==> config.mk <==
export PLATFORM = ihp-sg13g2
export DESIGN_NAME = uart_tx_arbiter
export DESIGN_NICKNAME = d
export VERILOG_FILES = /design/src/rtl/uart_arb_pkg.sv /design/src/rtl/uart_rr_pick.sv /design/src/rtl/uart_tx_arbiter.sv
export SDC_FILE = /design/constraint.sdc
export NUM_CORES = 1
export LEC_CHECK = 0
export BUFFER_PORTS_ARGS = -buffer_cell sg13g2_buf_2
export CAP_MARGIN = 20
export CORE_UTILIZATION = 40
export CTS_CLUSTER_SIZE = 7
export DETAILED_ROUTE_END_ITERATION = 16
export PLACE_DENSITY = 0.67
export SLEW_MARGIN = 10
export SYNTH_ARGS = -nofsm -noshare
export SYNTH_HDL_FRONTEND = slang
export SYNTH_SLANG_ARGS = --single-unit
==> constraint.sdc <==
create_clock -name clk_i -period 1.7 [get_ports clk_i]
set_input_delay 0.34 -clock clk_i [delete_from_list [all_inputs] [get_ports clk_i]]
set_output_delay 0.34 -clock clk_i [all_outputs]
set_load 0.01 [all_outputs]
==> src/rtl/uart_arb_pkg.sv <==
// Shared types and helpers for the UART transmit arbiter.
package uart_arb_pkg;

  typedef enum logic {
    IDLE   = 1'b0,
    LOCKED = 1'b1
  } arb_state_e;

  // Increment an index modulo n (n need not be a power of two).
  function automatic int unsigned wrap_inc(input int unsigned idx, input int unsigned n);
    return (idx + 1 >= n) ? 0 : idx + 1;
  endfunction

endpackage

==> src/rtl/uart_rr_pick.sv <==
// Combinational round-robin pick: first set request at or above ptr, with wrap-around.
module uart_rr_pick #(
  parameter int unsigned num_req_p = 2,
  parameter int unsigned idx_w     = 1
) (
  input  logic [num_req_p-1:0] req,
  input  logic [idx_w-1:0]     ptr,
  output logic [num_req_p-1:0] grant,
  output logic [idx_w-1:0]     idx
);

  logic             found;
  logic [idx_w-1:0] k;

  always_comb begin
    grant = '0;
    idx   = '0;
    found = 1'b0;
    k     = '0;
    for (int unsigned i = 0; i < num_req_p; i++) begin
      k = idx_w'((32'(ptr) + i) % num_req_p);
      if (!found && req[k]) begin
        found    = 1'b1;
        grant[k] = 1'b1;
        idx      = k;
      end
    end
  end

endmodule

==> src/rtl/uart_tx_arbiter.sv <==
// Packet-locked round-robin arbiter sharing one UART transmit path among requesters,
// with an idle-owner timeout that revokes a stalled lock.
module uart_tx_arbiter
  import uart_arb_pkg::*;
#(
  parameter int unsigned num_req_p        = 2,
  parameter int unsigned data_bits_p      = 8,
  parameter int unsigned timeout_cycles_p = 1024
) (
  input  logic                               clk_i,
  input  logic                               reset_i,
  input  logic [num_req_p-1:0]               req_v_i,
  input  logic [num_req_p*data_bits_p-1:0]   req_data_i,
  input  logic [num_req_p-1:0]               req_last_i,
  output logic [num_req_p-1:0]               req_ready_and_o,
  output logic                               tx_v_o,
  output logic [data_bits_p-1:0]             tx_o,
  input  logic                               tx_ready_and_i,
  output logic [num_req_p-1:0]               grant_o,
  output logic                               busy_o,
  output logic                               timeout_o,
  output logic [$clog2(num_req_p)-1:0]       timeout_id_o
);

  localparam int unsigned idx_w      = $clog2(num_req_p);
  localparam int unsigned cnt_w      = (timeout_cycles_p == 0) ? 1 : $clog2(timeout_cycles_p + 1);
  localparam logic [cnt_w-1:0] cnt_last = cnt_w'(timeout_cycles_p - 1);
  localparam bit timeout_en          = (timeout_cycles_p != 0);

  arb_state_e       state_q, state_d;
  logic [idx_w-1:0] owner_q, owner_d;
  logic [idx_w-1:0] ptr_q, ptr_d;
  logic [cnt_w-1:0] cnt_q, cnt_d;
  logic             timeout_q, timeout_d;
  logic [idx_w-1:0] timeout_id_q, timeout_id_d;

  logic [num_req_p-1:0]   pick_oh;
  logic [idx_w-1:0]       pick_idx;
  logic [num_req_p-1:0]   owner_oh;
  logic [num_req_p-1:0]   sel_oh;
  logic [idx_w-1:0]       sel;
  logic [data_bits_p-1:0] data_arr [num_req_p];
  logic                   xfer;

  uart_rr_pick #(
    .num_req_p (num_req_p),
    .idx_w     (idx_w)
  ) u_pick (
    .req   (req_v_i),
    .ptr   (ptr_q),
    .grant (pick_oh),
    .idx   (pick_idx)
  );

  always_comb begin
    for (int unsigned k = 0; k < num_req_p; k++) begin
      data_arr[k] = req_data_i[k*data_bits_p +: data_bits_p];
    end
  end

  // Datapath: pick_oh is already zero when nobody is valid, which gives the idle grant.
  always_comb begin
    owner_oh          = '0;
    owner_oh[owner_q] = 1'b1;
    sel               = (state_q == LOCKED) ? owner_q : pick_idx;
    sel_oh            = (state_q == LOCKED) ? owner_oh : pick_oh;
    tx_o              = data_arr[sel];
    tx_v_o            = !reset_i && req_v_i[sel];
    grant_o           = reset_i ? '0 : sel_oh;
    req_ready_and_o   = reset_i ? '0 : (sel_oh & {num_req_p{tx_ready_and_i}});
    xfer              = tx_v_o && tx_ready_and_i;
  end

  always_comb begin
    state_d      = state_q;
    owner_d      = owner_q;
    ptr_d        = ptr_q;
    cnt_d        = cnt_q;
    timeout_d    = 1'b0;
    timeout_id_d = timeout_id_q;
    unique case (state_q)
      IDLE: begin
        cnt_d = '0;
        if (xfer) begin
          if (req_last_i[sel]) begin
            ptr_d = idx_w'(wrap_inc(32'(sel), num_req_p));
          end else begin
            state_d = LOCKED;
            owner_d = sel;
          end
        end
      end
      LOCKED: begin
        if (req_v_i[owner_q]) begin
          cnt_d = '0;
          if (xfer && req_last_i[owner_q]) begin
            state_d = IDLE;
            ptr_d   = idx_w'(wrap_inc(32'(owner_q), num_req_p));
          end
        end else if (timeout_en) begin
          // Fire on the cycle the count would reach the limit, so it never wraps.
          if (cnt_q == cnt_last) begin
            state_d      = IDLE;
            ptr_d        = idx_w'(wrap_inc(32'(owner_q), num_req_p));
            timeout_d    = 1'b1;
            timeout_id_d = owner_q;
            cnt_d        = '0;
          end else begin
            cnt_d = cnt_q + 1'b1;
          end
        end
      end
      default: state_d = IDLE;
    endcase
  end

  always_ff @(posedge clk_i or posedge reset_i) begin
    if (reset_i) begin
      state_q      <= IDLE;
      owner_q      <= '0;
      ptr_q        <= '0;
      cnt_q        <= '0;
      timeout_q    <= 1'b0;
      timeout_id_q <= '0;
    end else begin
      state_q      <= state_d;
      owner_q      <= owner_d;
      ptr_q        <= ptr_d;
      cnt_q        <= cnt_d;
      timeout_q    <= timeout_d;
      timeout_id_q <= timeout_id_d;
    end
  end

  assign busy_o       = (state_q == LOCKED);
  assign timeout_o    = timeout_en ? timeout_q : 1'b0;
  assign timeout_id_o = timeout_id_q;

endmodule

==> results.cfg, run 1 <==
[status]
status = finished clean

[routing]
dr.pass1.iters = 4
vias_per_cell = 5.385
drtIter0Drc = 13
vias = 770
remaining_drc_errors = 0
finalWirelength_um = 3293
routedWlPerCell_um = 23.03
ant_nets = 0

[synth]
yosysTopAreaCell = dfrbpq_1
synth_compound_gate_area_share_pct = 5.705
synth_cell_types = 26
yosysSeqAreaShare_pct = 46.50
synth_area_leaders = dfrbpq_1, mux2_1, nor2_1, xor2_1, xnor2_1
yosysTopAreaCellShare_pct = 46.50
synth_xor_area_share_pct = 7.750
syn-num-nets = 119
syn_area_per_cell_um2 = 17.56
synthCells = 96
synth_comb_area_leader = simple AND/OR/NAND/NOR gates
synth_simple_gate_area_share_pct = 22.71
synthMuxAreaShare_pct = 13.99
synth_seq_cells = 16
yosysWarnings = 1
synth_area_um2 = 1686

[clocking]
cts_hold_buffers = 0
post-cts-setup-buffers = 0
cts_buffers = 5
path_clk_slew_ns = 0.04
cts_resized = 0
cts.sinks = 16
clockRootBuffer = buf_2
cts_htree_levels = 2
clk_latency_ns = 0.18
cts_max_path_buffers = 2
tritoncts = done

[critical_path]
setup.worst_path.start = req_v_i[0]
critPathRequiredTime_ns = 1.36
crit_fanout = 8
rr_startpoint = cnt_q[0]
path_class = in -> out
start_kind = primary input
crit_arrival_ns = 1.19
worstSetupEndpointType = output port

[timing]
worstMarginPinSlew_ns = 0.1951
clock_skew_ns = 0.006486
rsz0062_at_grt = no
fin_crit_ns = 1.525
hold_viol = 0
worst_slack_ns = 0.1746
slew_viol_final = 0
period_share_pct = 89.73
worst_hold_slack_ns = 0.2913
max_slew_margin_pct = 92.22
drv_fanout = 0
setup_violations = 0
setup_tns_ns = 0
max_freq_mhz = 655.6

[finish]
multi_input_area_um2 = 845.5
drive_gt1_share_pct = 33.57
seqCellArea_um2 = 783.8
n_antenna_cell = 0
nNetsFinal = 168
fin_util_pct = 53.68
final_cells = 143
n_fill_cell = 232
final_common_cell = buf_2
syn2layout_area_growth_pct = 23.90
fin_area_um2 = 2088
layout_common_cells = buf_2, dfrbpq_1, nor2_1, mux2_1, nand2_1

[global_routing]
antenna_found_initial = 0
gr-total-overflow = 0
grt_max_degree = 9
gr-max-usage-layer = Metal2
metal3_usage_pct = 7.949
grt_pass1_vias = 829
grt_pass1_wl_um = 5126
metal4_usage_pct = 0
grt_util_metal2_pct = 12.17
track_usage_pct = 4.902

[placed_design]
dp_cells = 138
numPortBuffers = 38
hpwl_um = 2745
place.gp.congestion = 0.6113
dpl_cell_area_um2 = 2041
dp_slack_ns = 0.09755

[floorplanning]
die_x_um = 99.92
dieArea_um2 = 9983
core-area_um2 = 3890
io-pin-count = 39
die_h_um = 99.92
start_util_pct = 43.33
rows = 16
nWellTaps = 0

[flow_run]
timing.max_cap.violations = 0

[min_path]
hp-class = reg -> reg
hp-start = cnt_q[10]

[pwr]
leakage_nw = 121.6
swShare_pct = 25.72
finalPower_mw = 1.110
ir_worst_vdd_mv = 5.808
intPower_mw = 0.8240
clock_power_share_pct = 12.3
combPwrFrac_pct = 32.9
p_sw_mw = 0.2854
sequentialPowerShare_pct = 54.8
power_density_nw_per_um2 = 531.3
[final timing paths]
kind | endpoint | depth (start not counted) | slack (ns)
setup / recovery | tx_o[6] | 7 | 0.17
hold / removal | cnt_q[10] | 2 | 0.29
max in group asynchronous | cnt_q[10] | 3 | 0.95
setup reg to reg | timeout_id_o | 5 | 0.53
hold reg to reg | cnt_q[10] | 2 | 0.29
min in group asynchronous | timeout_id_o | 2 | 0.48
[critical path: stages]
cell and delay [ns]:
buf_2 0.08, nand2b_1 0.07, nand2_1 0.09, o21ai_1 0.14, buf_2 0.18, mux2_1 0.20
buf_2 0.09
[registers in the layout, summed over array words and instances (netlist names)]
register / cells
busy_o: 1
cnt_q: 11
owner_q: 1
ptr_q: 1
timeout_id_o: 1
timeout_o: 1
[synthesized netlist by cell type (all sizes together)]
cell type,number
and2,6
nor2,14
nor3,2
or2,1
nor2b,2
or3,1
a21o,1
xor2,5
buf,2
nand2b,2
a21oi,2
nand3,3
o21ai,4
xnor2,4
nand3b,1
and4,3
nand4,1
inv,4
a221oi,2
nand2,7
dfrbpq,16
mux2,13
[area by class of cell]
cell class,instances,area share [%]
inverters,4,1.129
repair buffers,44,18.68
clock buffers,5,2.172
multi-input cells,74,40.49
flip-flops and latches,16,37.53
[power by group through the flow]
stage | sequential, mW | clock (mW) | combinational [mW]
after floorplan | 0.607 | 0 | 0.255
after detailed placement | 0.615 | 0 | 0.366
after global routing | 0.614 | 0.158 | 0.399
after global placement | 0.615 | 0 | 0.359
after CTS | 0.608 | 0.144 | 0.368
final | 0.608 | 0.136 | 0.365
[cells by family after synthesis]
family                    Yosys count
AOI/OAI and AO/OA                   9
and+or+nand+nor                    43
DFF                                16
muxes                              13
buffers and inverters               6
xor gates and xnor gates            9
[metal layers]
layer / wire [um] / up-vias / share of wire (%)
Metal4: 25 / 0 / 0.76
Metal1: - / 436 / -
Metal5: 0 / - / 0
Metal3: 1483 / 10 / 45
Metal2: 1783 / 324 / 54
Note: power is estimated with default switching activity, not from simulation.
==> run 2, diff against run 1 <==
--- a/config.mk
+++ b/config.mk
@@ -5,6 +5,7 @@
 export SDC_FILE = /design/constraint.sdc
 export NUM_CORES = 1
 export LEC_CHECK = 0
+export ABC_AREA = 1
 export BUFFER_PORTS_ARGS = -buffer_cell sg13g2_buf_2
 export CAP_MARGIN = 20
 export CORE_UTILIZATION = 40
==> run 2 against run 1 <==
- core utilization decreased by 0.46 points
- final cell count grew 10%
- fmax decreased by 0.34%
- hold slack got worse by 0.0083 ns
- design area down 2.3%
- clock power about the same
- non-clock buffer count shrank 2
- highest routed layer unchanged
- flip-flop and latch count did not move
- count of clock-buffer cells in the layout unchanged
- area after synthesis decreased by 3.0%
- global-route usage up 0.41 points
==> results.cfg, run 2 <==
[clocking]
clk_latency_ns = 0.18
cts.sinks = 16
cts_htree_levels = 2
tritoncts = done
post-cts-setup-buffers = 0
cts_buffers = 5
cts_max_path_buffers = 2
clockRootBuffer = buf_2
cts_resized = 0
cts_hold_buffers = 0
path_clk_slew_ns = 0.05

[critical_path]
reg2reg_slack_ns = 0.39
path_delay_family = buffers and inverters
crit_fanout = 8
cp_common_cell = buf_2
path_buf_inv = 4
critPathRequiredTime_ns = 1.36
critPathMaxStageDelay_ns = 0.20
path_cells = buf_2, inv_1, o21ai_1, nand2_1, buf_1, mux2_1, buf_2
crit_cells = 7
setup.worst_path.start = req_v_i[0]
start_kind = primary input
rr_endpoint = ptr_q
path_class = in -> out
worstSetupEndpointType = output port
reg2regPathDepth = 9
rr_startpoint = cnt_q[0]
crit_slowest_cell = buf_1
crit_arrival_ns = 1.19
cp-endpoint = tx_o[2]

[routing]
drtIter0Drc = 56
vias_per_cell = 5.291
vias = 836
routedWlPerCell_um = 21.51
remaining_drc_errors = 0
ant_nets = 0
dr.pass1.iters = 4
finalWirelength_um = 3399

[min_path]
hp-start = cnt_q[10]
hp-class = reg -> reg

[timing]
drv_fanout = 0
setup_tns_ns = 0
clock_skew_ns = 0.001568
max_slew_margin_pct = 89.40
worst_slack_ns = 0.1695
setup_violations = 0
max_freq_mhz = 653.4
rsz0062_at_grt = no
hold_viol = 0
fin_crit_ns = 1.531
worstMarginPinSlew_ns = 0.2658
period_share_pct = 90.03
slew_viol_final = 0

[synth]
syn_area_per_cell_um2 = 14.47
yosysWarnings = 1
synth_flop_cell = dfrbpq_1
synth_commonest_cells = inv_1, nor2_1, dfrbpq_1
yosysSeqAreaShare_pct = 47.95
synthCells = 113
yosysTopAreaCell = dfrbpq_1
synth_area_um2 = 1635
synth_seq_cells = 16
syn-num-nets = 136
yosysMostFrequentCell = inv_1
synth_cell_types = 18
yosysTopAreaCellShare_pct = 47.95
synth_area_leaders = dfrbpq_1, mux2_1, nor2_1, inv_1, nor3_1

[global_routing]
antenna_found_initial = 0
track_usage_pct = 5.315
gr-max-usage-layer = Metal2
grt_pass1_wl_um = 5565
metal3_usage_pct = 7.014
grt_util_metal2_pct = 15.35
grt_pass1_vias = 936
grt_max_degree = 9
metal4_usage_pct = 0
gr-total-overflow = 0

[flow_run]
timing.max_cap.violations = 0

[placed_design]
dp_slack_ns = 0.1704
hpwl_um = 2920
numPortBuffers = 38
place.gp.congestion = 0.4894

[pwr]
intPower_mw = 0.8523
power_density_nw_per_um2 = 582.3
leakage_nw = 114.7
swShare_pct = 28.23
sequentialPowerShare_pct = 52.5
p_sw_mw = 0.3352
clock_power_share_pct = 11.2
ir_worst_vdd_mv = 3.522
combPwrFrac_pct = 36.3

[floorplanning]
io-pin-count = 39
die_x_um = 98.93
dieArea_um2 = 9787
nWellTaps = 0
start_util_pct = 42.66
core-area_um2 = 3832
rows = 16
die_h_um = 98.93

[finish]
n_antenna_cell = 0
layout_common_cells = buf_2, inv_1, nor2_1, dfrbpq_1, nand2_1
largest_register_ffs = 11
drive_gt1_share_pct = 29.75
n_fill_cell = 251
syn2layout_area_growth_pct = 24.75
final_common_cell = buf_2
largest_register = cnt_q
nNetsFinal = 183

[status]
status = finished clean
## run 2: cell types whose count changed after synthesis, sizes merged, moves of 2 or more
cell,previous run,this run
inv,4,20
nor3,2,13
nand2,7,14
mux2,13,8
nor2,14,19
xor2,5,0
xnor2,4,0
and2,6,3
and4,3,0
a221oi,2,0
## run 2: layout make-up
class                           count  area (um^2)  area share, %
Clock buffer                        5        45.36          2.224
Inverter                           20        108.9          5.338
Multi-Input combinational cell     75        727.6          35.68
Sequential cell                    16        783.8          38.43
Timing Repair Buffer               42        373.8          18.33
## run 2: cells by family after synthesis
family | share of synthesized area [%]
buffers and inverters | 7.547
muxes | 8.879
and+or+nand+nor | 31.08
DFF | 47.95
AOI/OAI and AO/OA | 4.548
## run 2: worst register-to-register path: stages, from the launching register on
cell and delay, ns:
dfrbpq_1 0.21, nand2_2 0.08, nor3_2 0.15, nand4_1 0.28, nor3_2 0.16, nand3_1 0.11
nand2_1 0.08, nand2_1 0.06, nand2_1 0.04, nand2_1 0.04
## run 2: routing by layer
metal,wire (um),vias up
Metal3,1140,4
Metal1,-,461
Metal4,13,0
Metal5,0,-
Metal2,2245,371
## run 2: power by group through the flow
| stage | logic [mW] | registers (mW) | clock network, mW |
|---|---|---|---|
| floorplan | 0.283 | 0.621 | 0 |
| global placement | 0.421 | 0.628 | 0 |
| detailed placement | 0.432 | 0.632 | 0 |
| CTS | 0.435 | 0.625 | 0.137 |
| global route | 0.478 | 0.628 | 0.150 |
| finish | 0.431 | 0.623 | 0.133 |
## run 2: through the flow
stage | hold WS (ns) | power, mW | utilization, % | instances | instance area, um^2
after global placement | 0.2691 | 1.049 | 52.04 | 153 | 1994
after detailed placement | 0.2769 | 1.065 | 52.04 | 153 | 1994
after CTS | 0.2898 | 1.196 | 53.22 | 158 | 2039
after floorplan | 0.2554 | 0.9046 | - | 113 | 1635
final | 0.2830 | 1.188 | 53.22 | 158 | 2039
after global routing | 0.2998 | 1.256 | 53.22 | 158 | 2039
## run 2: how the worst min path moves through the flow
stage | to | slack, ns | depth (start not counted)
global placement | cnt_q[0] | 0.27 | 1
detailed placement | cnt_q[10] | 0.28 | 2
CTS | cnt_q[10] | 0.29 | 2
global route | cnt_q[0] | 0.30 | 1
floorplan | cnt_q[10] | 0.26 | 2
finish | cnt_q[10] | 0.28 | 2
==> run 3, diff against run 2 <==
--- a/config.mk
+++ b/config.mk
@@ -15,4 +15,5 @@
 export SLEW_MARGIN = 10
 export SYNTH_ARGS = -nofsm -noshare
 export SYNTH_HDL_FRONTEND = slang
+export SYNTH_HIERARCHICAL = 1
 export SYNTH_SLANG_ARGS = --single-unit
==> run 3 against run 2 <==
- first-iteration DRC count down 5.4%
- sequential power down 0.6%
- highest routed layer unchanged
- global-route usage up 0.20 points
- register-to-register slack better by 0.03 ns
- via count up 5.6%
- largest cell class unchanged
==> results.cfg, run 3 <==
[status]
status = finished clean

[synth]
yosysSeqAreaShare_pct = 46.96
synth_area_leaders = dfrbpq_1, mux2_1, nor2_1, nor3_1, nand2_1
synth_flop_cell = dfrbpq_1
syn-num-nets = 139
yosysTopAreaCell = dfrbpq_1
synth_area_um2 = 1669
yosysWarnings = 4
syn_area_per_cell_um2 = 14.39
synthCells = 116
synth_cell_types = 17
yosysTopAreaCellShare_pct = 46.96
synth_commonest_cells = inv_1, nor2_1, dfrbpq_1, nand2_1, nor3_1
synth_seq_cells = 16

[global_routing]
gr-total-overflow = 0
grt_pass1_wl_um = 5709
track_usage_pct = 5.511
grt_pass1_vias = 916
grt_max_degree = 9
antenna_found_initial = 0

[finish]
n_fill_cell = 233
layout_common_cells = buf_2, inv_1, nor2_1, nand2_1, dfrbpq_1
largest_register_ffs = 11
syn2layout_area_growth_pct = 24.24
drive_gt1_share_pct = 31.87
nNetsFinal = 185
seqCellArea_um2 = 783.8
final_common_cell = buf_2
multi_input_area_um2 = 749.3
fin_area_um2 = 2074
n_antenna_cell = 0
largest_register = cnt_q

[pwr]
combPwrFrac_pct = 34.2
sequentialPowerShare_pct = 53.9
ir_worst_vdd_mv = 4.311
p_sw_mw = 0.3247
swShare_pct = 28.31
intPower_mw = 0.8221
clock_power_share_pct = 11.8
leakage_nw = 122.0
power_density_nw_per_um2 = 553.0

[timing]
period_share_pct = 90.96
worst_hold_slack_ns = 0.2868
setup_violations = 0
hold_viol = 0
rsz0062_at_grt = no
slew_viol_final = 0
fin_crit_ns = 1.546
drv_fanout = 0
max_slew_margin_pct = 89.92
worstMarginPinSlew_ns = 0.2528
max_freq_mhz = 646.7
setup_tns_ns = 0
clock_skew_ns = 0.001825

[critical_path]
path_class = in -> out
start_kind = primary input
critPathRequiredTime_ns = 1.36
reg2regPathDepth = 6
setup.worst_path.start = req_v_i[1]
crit_fanout = 8
crit_arrival_ns = 1.21
worstSetupEndpointType = output port
rr_startpoint = cnt_q[0]

[floorplanning]
start_util_pct = 42.91
io-pin-count = 39
rows = 16
dieArea_um2 = 9920
die_x_um = 99.60
nWellTaps = 0
core-area_um2 = 3890
die_h_um = 99.60

[routing]
vias_per_cell = 5.519
remaining_drc_errors = 0
drtIter0Drc = 53
vias = 883
dr.pass1.iters = 4
routedWlPerCell_um = 21.96
finalWirelength_um = 3513
ant_nets = 0

[min_path]
hp-start = cnt_q[10]
whs_path_depth = 2
hp-class = reg -> reg

[clocking]
clk_latency_ns = 0.18
cts_max_path_buffers = 2
cts.sinks = 16
cts_htree_levels = 2
cts_hold_buffers = 0
cts_buffers = 5
path_clk_slew_ns = 0.05
tritoncts = done
clockRootBuffer = buf_2

[placed_design]
numPortBuffers = 38
place.gp.congestion = 0.6218
dpl_cell_area_um2 = 2023
hpwl_um = 2942

[flow_run]
timing.max_cap.violations = 0
[run 3: cell types whose count changed after synthesis, sizes merged, moves of 2 or more]
| cell | previous run | this run |
|---|---|---|
| and2 | 3 | 1 |
| nand2 | 14 | 18 |
| nor2b | 3 | 0 |
| nor3 | 13 | 15 |
[run 3: power by group through the flow]
stage / Combinational (mW) / Sequential (mW) / Clock, mW
CTS: 0.389 / 0.620 / 0.142
floorplan: 0.250 / 0.616 / 0
global placement: 0.377 / 0.628 / 0
global route: 0.436 / 0.624 / 0.158
finish: 0.393 / 0.619 / 0.136
detailed placement: 0.386 / 0.629 / 0
[run 3: cells by family (layout without fill, tap and decap cells)]
logic type             count (synthesis)  after routing  synth area share [%]
AO/OA/AOI/OAI                          8              8                 4.674
buffers and inverters                 24             68                 8.478
flip-flops                            16             16                 46.96
multiplexers                           9              9                 9.783
AND/OR/NAND/NOR                       59             59                 30.11
[run 3: routing by layer]
metal	up-vias	GRT usage (%)	wire [um]
Metal5	-	0	0
Metal3	23	9.087	1644
Metal2	387	13.42	1785
Metal1	473	-	-
Metal4	0	0.05008	83
[run 3: final timing paths]
| path | end | slack [ns] |
|---|---|---|
| max | tx_o[5] | 0.15 |
| min | cnt_q[10] | 0.29 |
| max reg2reg | timeout_id_o | 0.42 |
| min reg2reg | cnt_q[10] | 0.29 |
| max in group asynchronous | cnt_q[8] | 0.97 |
| min in group asynchronous | ptr_q | 0.47 |
[run 3: cell type report]
cell class	count	share of cell area, %
flip-flops and latches	16	37.80
multi-input cells	76	36.13
repair buffers	42	18.11
inverters	21	5.774
clock buffers	5	2.187
[run 3: timing repair]
item | CTS | global route
setup buffers | 0 | 0
setup endpoints to repair | 0 | 8
gates resized for setup | 0 | 1
[run 3: metrics by stage]
stage	instances	util [%]	worst slack, ns	total power [mW]
floorplan	116	-	0.3468	0.8665
global placement	155	52.01	0.1546	1.004
detailed placement	155	52.01	0.06994	1.015
CTS	160	53.17	0.06658	1.151
global route	160	53.31	0.06636	1.218
finish	160	53.31	0.1538	1.147
[run 3: critical path, cell delays in order]
cell	delay (ns)
buf_2	0.08
nand2_1	0.05
nand2_1	0.11
a21oi_2	0.16
buf_2	0.18
mux2_1	0.19
buf_2	0.09
